File: src/rtl/service_counter_bank_pkg.sv
// Shared constants, teller FSM encoding and packed-bus helpers for the
// service counter bank and the dispatcher that feeds it.
package service_counter_bank_pkg;

    // Default widths and counts shared with the dispatcher
    localparam int DEF_DT_SZ    = 4;
    localparam int DEF_CNTER    = 3;
    localparam int DEF_TICK_DIV = 4;
    localparam int DEF_SRV_W    = 8;

    // Teller FSM encoding
    typedef enum logic {
        IDLE  = 1'b0,
        SERVE = 1'b1
    } teller_state_t;

    // Low bit index of slice idx in a packed bus of width-wide fields
    function automatic int slice_lo(input int idx, input int width);
        return idx * width;
    endfunction

endpackage

File: src/rtl/service_counter_bank_teller_unit.sv
// One service teller: loads {customer, service time}, counts the time down
// in units of TICK_DIV clocks, then pulses done with the served customer.
module teller_unit
    import service_counter_bank_pkg::*;
#(
    parameter int DT_SZ    = DEF_DT_SZ,
    parameter int TICK_DIV = DEF_TICK_DIV
) (
    input  logic             clk,
    input  logic             rst,
    input  logic             ld,
    input  logic [DT_SZ-1:0] dn,
    input  logic [DT_SZ-1:0] dt,
    output logic             busy,
    output logic [DT_SZ-1:0] cur_n,
    output logic [DT_SZ-1:0] remain,
    output logic             done,
    output logic [DT_SZ-1:0] done_n,
    output logic             ld_rejected
);

    // A prescaler of width 1 still works when TICK_DIV is 1 (it never leaves 0)
    localparam int PS_W = (TICK_DIV > 1) ? $clog2(TICK_DIV) : 1;
    localparam logic [PS_W-1:0] PS_LAST = PS_W'(TICK_DIV - 1);

    teller_state_t   state;
    logic [PS_W-1:0] presc;

    // A load that lands while the teller is serving is dropped and flagged
    assign ld_rejected = ld && (state == SERVE);

    // Teller FSM: idle until loaded, then count service units down to zero
    always_ff @(posedge clk or posedge rst) begin
        if (rst) begin
            state  <= IDLE;
            presc  <= '0;
            busy   <= 1'b0;
            cur_n  <= '0;
            remain <= '0;
            done   <= 1'b0;
            done_n <= '0;
        end else begin
            done <= 1'b0;
            case (state)
                IDLE: begin
                    if (ld) begin
                        busy   <= 1'b1;
                        cur_n  <= dn;
                        presc  <= '0;
                        remain <= (dt == '0) ? DT_SZ'(1) : dt;
                        state  <= SERVE;
                    end
                end
                SERVE: begin
                    if (presc == PS_LAST) begin
                        presc <= '0;
                        if (remain > DT_SZ'(1)) begin
                            remain <= remain - DT_SZ'(1);
                        end else begin
                            remain <= '0;
                            busy   <= 1'b0;
                            done   <= 1'b1;
                            done_n <= cur_n;
                            state  <= IDLE;
                        end
                    end else begin
                        presc <= presc + PS_W'(1);
                    end
                end
                default: begin
                    state <= IDLE;
                end
            endcase
        end
    end

endmodule

File: src/rtl/service_counter_bank.sv
// Bank of CNTER independent tellers plus the shared served-customer counter
// and the sticky overload flag raised when a busy teller is loaded.
module service_counter_bank
    import service_counter_bank_pkg::*;
#(
    parameter int DT_SZ    = DEF_DT_SZ,
    parameter int CNTER    = DEF_CNTER,
    parameter int TICK_DIV = DEF_TICK_DIV,
    parameter int SRV_W    = DEF_SRV_W
) (
    input  logic                   clk,
    input  logic                   rst,
    input  logic [CNTER-1:0]       ld,
    input  logic [CNTER*DT_SZ-1:0] dn,
    input  logic [CNTER*DT_SZ-1:0] dt,
    output logic [CNTER-1:0]       busy,
    output logic [CNTER*DT_SZ-1:0] cur_n,
    output logic [CNTER*DT_SZ-1:0] remain,
    output logic [CNTER-1:0]       done,
    output logic [CNTER*DT_SZ-1:0] done_n,
    output logic [SRV_W-1:0]       served_cnt,
    output logic                   ovr_err
);

    logic [CNTER-1:0] ld_rejected;
    logic [SRV_W-1:0] done_count;

    for (genvar i = 0; i < CNTER; i++) begin : g_teller
        teller_unit #(
            .DT_SZ   (DT_SZ),
            .TICK_DIV(TICK_DIV)
        ) u_teller (
            .clk        (clk),
            .rst        (rst),
            .ld         (ld[i]),
            .dn         (dn[slice_lo(i, DT_SZ) +: DT_SZ]),
            .dt         (dt[slice_lo(i, DT_SZ) +: DT_SZ]),
            .busy       (busy[i]),
            .cur_n      (cur_n[slice_lo(i, DT_SZ) +: DT_SZ]),
            .remain     (remain[slice_lo(i, DT_SZ) +: DT_SZ]),
            .done       (done[i]),
            .done_n     (done_n[slice_lo(i, DT_SZ) +: DT_SZ]),
            .ld_rejected(ld_rejected[i])
        );
    end

    // Number of tellers finishing this cycle
    always_comb begin
        done_count = '0;
        for (int i = 0; i < CNTER; i++) begin
            done_count = done_count + SRV_W'(done[i]);
        end
    end

    // Running total of completed customers, wrapping at 2^SRV_W
    always_ff @(posedge clk or posedge rst) begin
        if (rst) begin
            served_cnt <= '0;
        end else begin
            served_cnt <= served_cnt + done_count;
        end
    end

    // Overload flag stays set from the first rejected load until reset
    always_ff @(posedge clk or posedge rst) begin
        if (rst) begin
            ovr_err <= 1'b0;
        end else if (|ld_rejected) begin
            ovr_err <= 1'b1;
        end
    end

endmodule

File: config.mk
export PLATFORM = ihp-sg13g2
export DESIGN_NAME = service_counter_bank
export DESIGN_NICKNAME = d
export VERILOG_FILES = /design/src/rtl/service_counter_bank_pkg.sv /design/src/rtl/service_counter_bank_teller_unit.sv /design/src/rtl/service_counter_bank.sv
export SDC_FILE = /design/constraint.sdc
export NUM_CORES = 1
export LEC_CHECK = 0
export BUFFER_PORTS_ARGS = -buffer_cell sg13g2_buf_2
export CORE_UTILIZATION = 52
export DETAILED_ROUTE_END_ITERATION = 8
export GPL_ROUTABILITY_DRIVEN = 0
export PLACE_DENSITY_LB_ADDON = 0.15
export SLEW_MARGIN = 20
export SYNTH_ARGS = -nofsm -noshare
export SYNTH_HDL_FRONTEND = slang
export SYNTH_HIERARCHICAL = 1
export SYNTH_SLANG_ARGS = --single-unit
File: constraint.sdc
create_clock -name clk -period 1.5 [get_ports clk]
set_input_delay 0.075 -clock clk [delete_from_list [all_inputs] [get_ports clk]]
set_output_delay 0.075 -clock clk [all_outputs]
set_load 0.02 [all_outputs]
Yosys cells after proc, flatten, opt, wreduce, memory -nomap -nowiden. Cells that the tools add are included.

Add/subtract/negate cells: 9. $lt $le $gt $ge: 3. Eq/ne operators: 12. Multiplexer cells: 57. Bitwise logic cells: 6. Reduce and logical (&&, ||, !) cells: 19.

Operators by type and width (count): $mux W4 (12); $mux W1 (27); $pmux W4 S2 (3); $ne A2 B2 Y1 const B (9); $reduce_and A3 Y1 (6); $gt A4 B1 Y1 const B (3); $logic_not A4 Y1 (3); $mux W2 (6); $pmux W1 S2 (6); $pmux W2 S2 (3); $reduce_and A2 Y1 (6); $sub A4 B1 Y4 const B (3); $add A8 B3 Y8 (1); $add A2 B1 Y2 const B (3); $eq A2 B2 Y1 const B (3); $not A1 Y1 (6); $add A2 B1 Y3 (1); $logic_and A1 B1 Y1 (3); $reduce_or A3 Y1 (1); $add A1 B1 Y2 (1).

Register bits after elaboration: 60. Output and inout bits: 51. Logic and storage cells: 129.

Longest topological paths before layout. Gate-level depths: netlist (run 1).

Word-level depth: 4. Mapped depth: 5. Gate-level depth less buffers: 4.

By module. The synthesis (run 1) kept the hierarchy.

By module, submodules not included: teller_unit (g_teller[1].u_teller ...) (times used 2, cells an instance 65, area each 1338.9 um2, sequential area each 832.8 um2); teller_unit (g_teller[0].u_teller) (times used 1, cells an instance 72, area each 1431.6 um2, sequential area each 832.8 um2); service_counter_bank (times used 1, cells an instance 53, area each 912.6 um2, sequential area each 440.9 um2).

Worst setup path before layout (run 1). Ideal clock, no wire load.

Path kind: reg-to-reg. Start: reg g_teller[0].u_teller.remain[1]. End: reg g_teller[0].u_teller.done_n[0]. Data arrival time: 0.833 ns. Required time: 1.378 ns. Slack: 0.544 ns. Stages on the path, launching flop included: 4. Path buffers: 0. Clock period less this slack: 0.956 ns. Path through: dfrbpq_1 -> nand2b_2 -> nor4_2 -> mux2_1.

Cells in the longest elaborated chain, start to end: 3.

RTL lines: start: declaration (RTL line service_counter_bank_teller_unit.sv:16) `output logic [DT_SZ-1:0] remain,`; start signal: assignment (RTL line service_counter_bank_teller_unit.sv:50) `remain <= (dt == '0) ? DT_SZ'(1) : dt;`; start signal: assignment (RTL line service_counter_bank_teller_unit.sv:58) `remain <= remain - DT_SZ'(1);`; $gt A4 B1 Y1 (RTL line service_counter_bank_teller_unit.sv:57) `if (remain > DT_SZ'(1)) begin`; $not A1 Y1 (no source line); $reduce_and A3 Y1 (no source line); end signal: assignment (RTL line service_counter_bank_teller_unit.sv:63) `done_n <= cur_n;`; end: declaration (RTL line service_counter_bank_teller_unit.sv:18) `output logic [DT_SZ-1:0] done_n,`.

No other way between the ends. A chain may end at the register's enable or synchronous reset.

Worst setup path in the final report (run 1).
Start: reg g_teller[2].u_teller.done. End: reg served_cnt[3].

Cells in the longest elaborated chain, start to end: 2.

RTL lines: start: declaration (RTL line service_counter_bank_teller_unit.sv:17) `output logic done,`; start signal: assignment (RTL line service_counter_bank_teller_unit.sv:40) `done <= 1'b0;`; start signal: assignment (RTL line service_counter_bank_teller_unit.sv:43) `done <= 1'b0;`; start signal: assignment (RTL line service_counter_bank_teller_unit.sv:62) `done <= 1'b1;`; $add A2 B1 Y3 (RTL line service_counter_bank.sv:51) `done_count = done_count + SRV_W'(done[i]);`; $add A8 B3 Y8 (RTL line service_counter_bank.sv:60) `served_cnt <= served_cnt + done_count;`; end signal: assignment (RTL line service_counter_bank.sv:60); end: declaration (RTL line service_counter_bank.sv:21) `output logic [SRV_W-1:0] served_cnt,`.

No other way between the ends.

==> results of run 1 <==
-- worst paths after layout --
| path | depth (start not counted) | from | slack, ns | endpoint |
|---|---|---|---|---|
| min in group asynchronous | 3 | rst | 0.37 | ovr_err |
| hold reg to reg | 1 | g_teller[2].u_teller/presc[1] | 0.29 | g_teller[2].u_teller/presc[1] |
| max in group asynchronous | 4 | rst | 0.75 | g_teller[2].u_teller/done_n[3] |
| hold / removal | 3 | dt[1] | 0.02 | g_teller[0].u_teller/remain[1] |
| setup / recovery | 4 | g_teller[2].u_teller/done | 0.41 | served_cnt[3] |
| setup reg to reg | 4 | g_teller[2].u_teller/done | 0.41 | served_cnt[3] |
-- logic make-up after synthesis --
kind of cell	share of synthesized area, %
xor+xnor	1.45
compound gates	10.5
mux	9.03
buf+inv	4.34
flops	58.5
simple gates	16.1
-- registers in the layout, summed over array words and instances (netlist names) --
signal                    cells
g_teller.u_teller/busy        3
g_teller.u_teller/done_n     12
ovr_err                       1
g_teller.u_teller/state       3
served_cnt                    8
g_teller.u_teller/cur_n      12
g_teller.u_teller/done        3
g_teller.u_teller/remain     12
g_teller.u_teller/presc       6
-- layer usage --
metal | vias to the layer above | GRT usage (%) | routed length, um
Metal3 | 15 | 12.1 | 4130
Metal1 | 1191 | - | -
Metal2 | 1006 | 19.8 | 5310
Metal5 | - | 0 | 0
Metal4 | 0 | 0.106 | 50
-- area by class of cell --
type / instances / area (um2)
flip-flops and latches: 60 / 2940
fillers: 412 / 2720
multi-input cells: 167 / 1870
repair buffers: 115 / 1200
clock buffers: 17 / 392
inverters: 21 / 114
clock inverters: 4 / 21.8
-- power groups by stage --
| stage | combinational, uW | sequential (uW) | clock, uW |
|---|---|---|---|
| 4_1_cts | 1870 | 3500 | 1280 |
| 5_1_grt | 2050 | 3580 | 1350 |
| 2_1_floorplan | 960 | 3730 | 0 |
| 6_report | 1860 | 3500 | 1250 |
| 3_3_place_gp | 1800 | 3510 | 0 |
| 3_5_place_dp | 1820 | 3520 | 0 |
-- cell usage in the layout, fill, tap and decap left out, types with 8 or more instances in the layout --
master,synthesis,final
sg13g2_inv_1,21,25
sg13g2_buf_8,1,16
sg13g2_mux2_1,25,25
sg13g2_buf_2,0,79
sg13g2_buf_1,1,11
sg13g2_o21ai_1,23,23
sg13g2_nand2_1,12,12
sg13g2_nor3_1,8,8
sg13g2_nor2_1,19,19
sg13g2_a21o_1,8,8
sg13g2_dlygate4sd3_1,0,25
sg13g2_a22oi_1,8,8
sg13g2_dfrbpq_1,60,60
sg13g2_a21oi_1,8,8
-- timing repair --
item                      4_1_cts  5_1_grt
hold buffers                   25        0
resized for setup               0        0
hold endpoints to repair       27        0
setup buffers                   0        0
-- critical path: stages (launching register included) --
cell and delay [ns]:
sg13g2_dfrbpq_1 0.25, sg13g2_a21o_1 0.15, sg13g2_nand3_1 0.28, sg13g2_a21oi_2 0.18, sg13g2_xor2_1 0.12
-- through the flow --
step / setup WS, ns / cells / hold WS, ns / cell area, um2 / total power [uW]
finish: 0.406 / 384 / 0.0173 / 6540 / 6620
global route: 0.293 / 384 / 0.00185 / 6540 / 6980
CTS: 0.410 / 384 / 0.00957 / 6540 / 6650
detailed placement: 0.413 / 338 / 0.253 / 5720 / 5350
global placement: 0.449 / 338 / 0.246 / 5720 / 5300
floorplan: 0.544 / 255 / 0.171 / 5020 / 4690
==> run summary, run 1 <==
The clock-pin slew on the worst setup and hold paths works out to 0.03 ns. Buffers inserted during clock tree synthesis total 17. The first global-routing pass estimated 15100 um of wire.

Clock tree synthesis found a total of 60 sinks. Relative to the synthesized area, the layout overhead comes to 30.2%. For this block, the initial DRC count from the detailed router was 123. After synthesis, the largest area contributor takes up 58.5% of total cell area. Across all layers, the routed design uses 2212 vias. STA classifies the critical path endpoint as a flip-flop.

The initial standard-cell utilization of the core was 54.3%. The tap cell instance count was 0. The synthesized flop and latch total was 60. For the worst relative slew slack, the log shows 86.1%. Startpoint kind of the worst setup timing path: a flip-flop. The highest attainable clock frequency is 914 MHz, and the data required time of the worst path is 1.71 ns. At the worst endpoint, the arrival time is 1.30 ns.

The post-route minimum period was 1.09 ns; the H-tree depth reported by CTS was 4. The final number of hold-violating endpoints is 0, and the top-level port count is 80. The logs give 10600 uV for the worst IR drop on VDD and 25 for the number of rows in the core area.

The number of antenna diodes in the final layout is 0. Type of the setup path with the least slack: reg2reg. For this run, the detailed router's first-pass iteration total came to 4. The final sum of negative setup slack is 0 ns, and the detail-routed via count per cell is 5.76. When the netlist entered floorplanning its net count stood at 284. The sequential fraction of the synthesis area is 58.5%. Counting every instance in the synthesized netlist gives 255. The routed wire length per instance works out to 24.7 um. TritonCTS built the clock tree. The flow ran to the end, but the final reports show violations. The logs give 1820 uW for the total net switching power and 0.33 ns for the clock latency reported for the late side of the worst-skew pair. The cell area that synthesis handed to floorplanning was 5020 um2. The total number of nets in the final design was 411. By instance count, the leading cell after synthesis is sg13g2_dfrbpq_1.

At the pin with the least slew margin, the transition time is 0.348 ns. Max-cap check violation count: 0. The checks that failed: max-fanout violations.

For this design the ratio of total power to cell area is 1010 nW/um2. The clock network is responsible for 18.9% of the overall power. Area enclosed by the die boundary: 17800 um2.

For the design internal power, the log shows 4790 uW. Sequential cells burn 52.9% of the power. In the synthesized netlist, the cells that appear most often are sg13g2_dfrbpq_1 (60), sg13g2_mux2_1 (25), sg13g2_o21ai_1 (23). Among all flip-flop cells after synthesis, the most frequent one is sg13g2_dfrbpq_1. The die is 133 um tall. The max-slew violation count was 0; the average cell area after synthesis was 19.7 um2. The post-route core utilization is 70.6%, and the global router's overall resource usage is 7.75%.

Library cell used as clock root buffer: sg13g2_buf_4. The tools report the floorplan core area as 9250 um2. Measured along the x axis, the die boundary spans 133 um. The logs give 35 for the number of unique standard cell types used by synthesis and 0 for the number of antenna violations at the first check in global routing.

The tools report the synthesis warning total as 6. On the final layout, the worst clock skew is 0.00278 ns. Setup repair after global routing left no endpoint under its margin. For the maximum number of pins on one net before global-route repair, the log shows 17. The number of global-route vias before repair is 2358. The largest total area in the synthesized netlist belongs to sg13g2_dfrbpq_1. The ratio of cells with drive above 1 in the final layout was 27.6%; the total of buffers placed on input and output ports was 79. Counting along the longest clock path gives a buffer depth of 2.

Once detail routing completed, the nets flagged for antenna violations numbered 0. Setup violations remaining at the end of the flow were counted as 0. The total overflow left after global routing is 0. Yosys attributes the largest share of cell area to sg13g2_dfrbpq_1 (59%), sg13g2_mux2_1 (9.0%), sg13g2_o21ai_1 (4.2%). Of all nets on the critical path, the largest fanout is 8. The leakage dissipation was 0.222 uW; the post-route fraction of the period consumed by the critical path was 72.9%. Summed over all layers, the routed wires come to 9490 um.

The max-fanout violation count is 1, and the half-perimeter wire length after placement is 6960 um. The worst hold path class was in2reg. After detailed routing, the number of remaining DRC violations is 0.

Combinational logic burns 28.2% of the power. The switching power share of the total was 27.6%.
No activity file was read; power rests on OpenSTA's default activity.
==> inputs of run 2 (changes only) <==
Clock period 1.5 ns to 1.1 ns, I/O delays scaled along.
==> run 2 against run 1 <==
Wire length grew 1.2%; highest routed layer is now Metal5; total power is 38% higher; sequential share of layout area decreased by 0.64 points; the run still ends with max-fanout violations unresolved; largest power group unchanged; design area up 1.5%; critical endpoint is now g_teller[2].u_teller/remain[0]; non-clock buffer count grew 8; flip-flop and latch count is the same; register-to-register slack lost 0.34 ns; clock power increased by 36%; critical path depth is 1 higher; global-route usage grew 0.17 points; die area did not move; combinational power is 44% higher.
==> run summary, run 2 (same netlist as run 1, synthesis figures left out) <==
The data required time of the worst path is 1.29 ns (-0.42 ns). In this run the worst setup path begins at g_teller[2].u_teller/state. The detailed router's first-iteration violation count was 132 (+7.3%); the sequential fraction of design power was 52.0% (-0.9 points).

The worst hold path belongs to the class in2reg. The final sum of negative setup slack came out at 0 ns (unchanged). First-pass GRT wire length: 15500 um (+2.8%). In the layout the commonest cells are sg13g2_buf_2 (83), sg13g2_dfrbpq_1 (59), sg13g2_dlygate4sd3_1 (28). STA classifies the critical path endpoint as a flip-flop. The post-route minimum period was 1.03 ns (-0.0602 ns); the share of total power in combinational logic was 29.4% (+1.2 points).

For the buffer depth of the longest clock path, the log shows 2 (unchanged). The design internal power was 6590 uW (+37%). The logs give 18.6% (-0.3 points) for the part of the total power dissipated in the clock network and 9600 um (+1.2%) for the total detailed-routing wirelength. The number of antenna violations at the first check in global routing was 0 (unchanged); the power per standard cell area was 1370 nW/um2 (+36%). The slowest stage of the critical path is the sg13g2_dlygate4sd3_1 cell. From synthesis to final layout, the design area changed by 32.1%.

The multi-input logic area is 1870 um2 (unchanged). The run finished, with violations left. The area enclosed by the die boundary is 17800 um2 (unchanged), and the worst relative slew slack is 88.1% (+2.0 points). The total CTS buffers came out at 17 (unchanged).

Startpoint of the lowest-slack hold path: dt[2]. The total number of nets in the final design was 419 (+1.9%); the die width was 133 um (unchanged). The final reports fail on max-fanout violations. The logs give 0.0265 ns (+0.00913 ns) for the worst hold margin and 0 (unchanged) for the number of nets still failing antenna checks after routing.

The detailed-route DRC error count was 0 (unchanged); the total net switching power was 2520 uW (+38%). The logs give 412 (unchanged) for the number of filler instances in the final layout and 9110 uW (+38%) for the total power. The routed wire length per instance is 24.5 um (-0.83%). The floorplan core area came out at 9250 um2 (unchanged). The tools report the startpoint kind of the worst setup timing path as a flip-flop.

Worst stage delay on the critical path: 0.39 ns (+0.11 ns). The critical path in this run is classified as reg2reg. The H-tree depth reported by CTS is 4 (unchanged), and the register area is 2940 um2 (about the same).

Die height: 133 um (unchanged). The final number of hold-violating endpoints was 0 (unchanged); the ratio of cells with drive above 1 in the final layout was 28.8% (+1.2 points). The logs give 7010 um (+0.73%) for the half-perimeter wire length after placement and 54.3% (unchanged) for the initial standard-cell utilization of the core.

The global router's overall resource usage is 7.92% (+0.17 points), and the top-level port count is 80 (unchanged). The max-slew violation count was 0 (unchanged); the tap cell instance count was 0 (unchanged). The tools report the worst IR drop on VDD as 11900 uV (+12%).

The detail-routed via count per cell is 5.82 (+1.1%), and the instance area at placement is 5760 um2 (+0.70%). The clock-pin slew on the worst setup and hold paths is 0.03 ns (about the same), and the summed area of non-filler cells in the final layout is 6640 um2 (+1.5%). The signal on the critical path passes through buf_2 > inv_2 > o21ai_1 > dlygate4sd3_1 > a22oi_1.

The post-route fraction of the period consumed by the critical path was 94.0% (+21 points). The number of clock sinks is 60 (unchanged), and the transition time at the pin with the least slew margin is 0.298 ns (-0.0495 ns). The tools report the post-CTS setup repair buffer count as 0 (unchanged).

Number of detailed-routing iterations run before antenna repair: 4 (unchanged). For the count of antenna diodes in the layout, the log shows 0 (unchanged). The global route total overflow was 0 (unchanged); the number of global-route vias before repair was 2372 (+0.59%). The highest net fanout along the worst path is 7 (-1). CTS placed an instance of sg13g2_buf_4 at the clock tree root.

The run gives 968 MHz (+5.8%) as the highest attainable clock frequency. TritonCTS built the clock tree. The number of rows in the core area was 25 (unchanged). Setup repair after global routing left no endpoint under its margin. For the leakage dissipation, the log shows 0.217 uW (-2.2%). The maximum number of pins on one net before global-route repair is 17 (unchanged), and the final-report setup violation count is 0 (unchanged). The origin of the critical flop-to-flop path was g_teller[2].u_teller/state. The total buffers and inverters traversed by the critical path is 3 (+3). Most common library cell in the layout ignoring fill and taps: sg13g2_buf_2. The data arrival time at the worst-slack endpoint was 1.22 ns (-0.08 ns); the setup clock skew after layout was 0.00349 ns (+0.000711 ns). The via count is 2282 (+3.2%).

In the final layout, the registers with the most flip-flops are g_teller.u_teller/cur_n x12, g_teller.u_teller/done_n x12, g_teller.u_teller/remain x12. The max-cap check violation count was 0 (unchanged); the max-fanout violation count was 1 (unchanged). On the critical path the largest part of the delay comes from buffers and inverters. The switching power share of the total came out at 27.7% (+0.13 points). The total of buffers placed on input and output ports came out at 79 (unchanged). The clock latency reported for the late side of the worst-skew pair was 0.33 ns (about the same).
[run 2: path summary, 6_finish.rpt]
| path | to | slack (ns) | cells past startpoint |
|---|---|---|---|
| min in group asynchronous | ovr_err | 0.34 | 3 |
| min | g_teller[0].u_teller/remain[2] | 0.03 | 4 |
| max in group asynchronous | g_teller[0].u_teller/done_n[2] | 0.37 | 4 |
| max reg2reg | g_teller[2].u_teller/remain[0] | 0.07 | 5 |
| max | g_teller[2].u_teller/remain[0] | 0.07 | 5 |
| min reg2reg | g_teller[2].u_teller/presc[1] | 0.30 | 1 |
[run 2: worst reg2reg max path, stage delays in order (launching register included)]
cell and delay (ns):
sg13g2_dfrbpq_1 0.18, sg13g2_buf_2 0.11, sg13g2_inv_2 0.08, sg13g2_o21ai_1 0.06
sg13g2_dlygate4sd3_1 0.39, sg13g2_a22oi_1 0.09
[run 2: layout make-up]
cell class	instances	share of cell area (%)
Timing Repair Buffer	123	19.6
Clock inverter	4	0.328
Clock buffer	17	5.91
Inverter	21	1.78
Multi-Input combinational cell	167	28.1
Sequential cell	60	44.3
[run 2: power by group through the flow]
stage	Combinational, uW	Sequential, uW	Clock [uW]
3_5_place_dp	2560	4770	0
3_3_place_gp	2520	4740	0
2_1_floorplan	1310	5090	0
6_report	2670	4740	1700
4_1_cts	2660	4740	1740
5_1_grt	2920	4840	1850
[run 2: repair_timing]
| item | 4_1_cts | 5_1_grt |
|---|---|---|
| hold buffers | 28 | 0 |
| hold endpoints to repair | 31 | 0 |
| setup endpoints to repair | 0 | 4 |
| resized for setup | 0 | 5 |
[run 2: per-layer routing]
metal	up-vias	global-route usage (%)	routed length, um
Metal3	44	11.5	4090
Metal4	2	0	137
Metal1	1207	-	-
Metal2	1029	21.3	5370
Metal5	-	0	7
[run 2: through the flow]
stage | util, % | setup slack, ns | std cells
floorplan | - | 0.144 | 255
global placement | 62.2 | 0.139 | 343
detailed placement | 62.2 | 0.104 | 343
CTS | 71.6 | 0.0252 | 392
global route | 71.7 | 0.00126 | 392
finish | 71.7 | 0.0665 | 392
==> inputs of run 3 (changes only) <==
Settings changed: CELL_PAD_IN_SITES_DETAIL_PLACEMENT from default to 1, CELL_PAD_IN_SITES_GLOBAL_PLACEMENT from default to 1, CORE_UTILIZATION 52 to 43.
==> run 3 against run 2 <==
Cell count rose by 0.51%; combinational power barely moved; via count did not move; first-iteration DRC count fell by 11%; sequential power barely moved; the flow still finishes with violations (max-fanout violations); critical endpoint is now served_cnt[3]; critical path type unchanged; total power rose by 0.42%; critical path depth did not move.
==> run summary, run 3 (same netlist as run 1, synthesis figures left out) <==
The transition time at the pin with the least slew margin is 0.387 ns (+0.0885 ns). The run gives 44.1% (-10 points) as the initial standard-cell utilization of the core. The cell at the slowest stage of the critical path was sg13g2_dfrbpq_1.

Most common library cell in the layout ignoring fill and taps: sg13g2_buf_2. For the number of antenna violations at the first check in global routing, the log shows 0 (unchanged). The tools report the number of clock sinks as 60 (unchanged). The startpoint kind of the worst setup timing path was a flip-flop. TritonCTS built the clock tree. The checks that failed: max-fanout violations. Placed instance count: 345 (+0.58%). The power per standard cell area was 1380 nW/um2 (+0.25%); the total of buffers placed on input and output ports was 79 (unchanged).

The detailed router's first-iteration violation count came out at 118 (-11%). The routed wire length per instance works out to 26.1 um (+6.5%). The run gives 7600 um (+8.3%) as the half-perimeter wire length after placement.

The number of instances on the worst hold path came out at 4 (unchanged). Worst relative slew slack: 84.6% (-3.5 points). For the final sum of negative setup slack, the log shows 0 ns (unchanged). The final number of hold-violating endpoints came out at 0 (unchanged). Top-level port count: 80 (unchanged). The maximum number of pins on one net before global-route repair was 17 (unchanged); the routed length on Metal2 was 5710 um (+6.2%). The die width is 143 um (+7.3%), and the total number of nets in the final design is 421 (+0.48%). The detail-routed via count per cell was 5.79 (-0.51%).

The largest registers in the layout are g_teller.u_teller/cur_n x12, g_teller.u_teller/done_n x12, g_teller.u_teller/remain x12. The setup clock skew after layout was 0.00712 ns (+0.00363 ns); the post-CTS setup repair buffer count was 0 (unchanged). The detailed-route DRC error count is 0 (unchanged). Data required time of the worst path: 1.30 ns (about the same). The wire length on Metal4 was 66 um (-52%). The clock latency reported for the late side of the worst-skew pair is 0.33 ns (about the same), and the number of rows in the core area is 28 (+12%). The tools report the max-fanout violation count as 1 (unchanged). The tools report the origin of the critical flop-to-flop path as g_teller[2].u_teller/done.

The worst IR drop on VDD is 13000 uV (+9.1%), and the leakage dissipation is 0.312 uW (+44%). The tools report the final cell count without fillers as 394 (+0.51%). The worst stage delay on the critical path was 0.24 ns (-0.15 ns); the final-report setup violation count was 0 (unchanged). The global router's overall resource usage is 7.33% (-0.59 points). The flow ran to the end, but the final reports show violations. The post-route fraction of the period consumed by the critical path works out to 94.7% (+0.80 points). The library cell used as clock root buffer is sg13g2_buf_4.

H-tree depth reported by CTS: 4 (unchanged). The tools report the tap cell instance count as 0 (unchanged). Setup repair after global routing left no endpoint under its margin. The area overhead of the layout relative to synthesis is 32.3%. The run gives 2536 (+6.9%) as the number of global-route vias before repair.

Highest net fanout along the worst path: 8 (+1). The destination of the worst register-to-register timing path was served_cnt[3]. The clock-pin slew on the worst setup and hold paths came out at 0.03 ns (about the same). The max-cap check violation count came out at 0 (unchanged).

The tools report the floorplan core area as 11400 um2 (+23%). The flop-to-flop setup slack came out at 0.06 ns (about the same). The post-route minimum period is 1.04 ns (+0.00876 ns), and the count of antenna diodes in the layout is 0 (unchanged). The depth of the worst register-to-register path was 5 (unchanged). The pre-CTS setup slack was 0.0799 ns (-0.0242 ns).

The top cell types in the final layout, fill and taps aside, are sg13g2_buf_2 (82), sg13g2_dfrbpq_1 (60), sg13g2_dlygate4sd3_1 (28). The worst hold path class was in2reg. The tools report the max-slew violation count as 0 (unchanged). The post-route core utilization was 58.4% (-13 points); the buffer depth of the longest clock path was 2 (unchanged). The worst hold endpoint was g_teller[0].u_teller/remain[2]. The detailed-routed wire length on Metal3 was 4510 um (+10%). Traced cell by cell, the critical path runs through and4_1 > a221oi_1 > buf_1 > a21oi_2 > xor2_1. The worst setup slack after layout was 0.0578 ns (-0.00876 ns); the number of nets still failing antenna checks after routing was 0 (unchanged).

The total detailed-routing wirelength was 10300 um (+7.0%); the global route total overflow was 0 (unchanged). The total CTS buffers is 17 (unchanged), and the ratio of cells with drive above 1 in the final layout is 28.2% (-0.65 points). The type of the setup path with the least slack is reg2reg.

STA classifies the critical path endpoint as a flip-flop. The run gives 16500 um (+6.7%) as the first-pass GRT wire length. The run gives 4 (unchanged) as the number of detailed-routing iterations run before antenna repair. Worst hold margin: 0.0310 ns (+0.00458 ns). The startpoint identified for the worst hold timing path is dt[2].

The tools report the highest attainable clock frequency as 959 MHz (-0.84%). The via count is 2282 (unchanged). The die height is 143 um (+7.3%). The logs give 1.24 ns (+0.02 ns) for the data arrival time at the worst-slack endpoint and 20500 um2 (+15%) for the area enclosed by the die boundary.
## run 3: cell count changes in the layout (fill, tap and decap cells not counted), sizes merged
| cell | previous run | this run |
|---|---|---|
| buf | 112 | 114 |
## run 3: worst max path at each step
stage	end	from	depth (start not counted)
6_report	served_cnt[3]	g_teller[2].u_teller/done	5
5_1_grt	served_cnt[3]	g_teller[2].u_teller/done	5
4_1_cts	served_cnt[3]	g_teller[2].u_teller/done	5
3_5_place_dp	served_cnt[3]	g_teller[2].u_teller/done	5
3_3_place_gp	served_cnt[3]	g_teller[1].u_teller/done	5
2_1_floorplan	g_teller[0].u_teller/done_n[0]	g_teller[0].u_teller/remain[1]	3
## run 3: layer usage
metal	share of wire [%]	GRT usage, %
Metal2	56	18.6
Metal3	44	11.5
Metal4	0.64	0
Metal5	0	0
## run 3: final cells by class
type	count	area, um2
Multi-Input combinational cell	167	1870
Clock buffer	17	392
Timing Repair Buffer	125	1310
Inverter	21	118
Clock inverter	4	21.8
Sequential cell	60	2940
Fill cell	710	4730
## run 3: stage by stage
| stage | cell area (um2) | power [uW] |
|---|---|---|
| floorplan | 5020 | 6400 |
| global placement | 5770 | 7300 |
| CTS | 6640 | 9210 |
| detailed placement | 5770 | 7390 |
| finish | 6650 | 9150 |
| global route | 6650 | 9680 |
## run 3: worst max-delay path: cells and delay by family, from the launching register on
| family | cells | cell delay (ns) |
|---|---|---|
| DFF | 1 | 0.24 |
| xor gates and xnor gates | 1 | 0.13 |
| and+or+nand+nor | 1 | 0.20 |
| buffers and inverters | 1 | 0.17 |
| AOI/OAI and AO/OA | 2 | 0.18 |
## run 3: report_power, final
| group | internal, uW | switching, uW |
|---|---|---|
| Clock | 1100 | 615 |
| Sequential | 4230 | 527 |
| Combinational | 1260 | 1410 |
| Total | 6590 | 2550 |
## run 3: timing repair
action,4_1_cts,5_1_grt
hold endpoints to repair,29,0
hold buffers,28,0
gates resized for setup,0,2
endpoints found under the setup margin,0,2
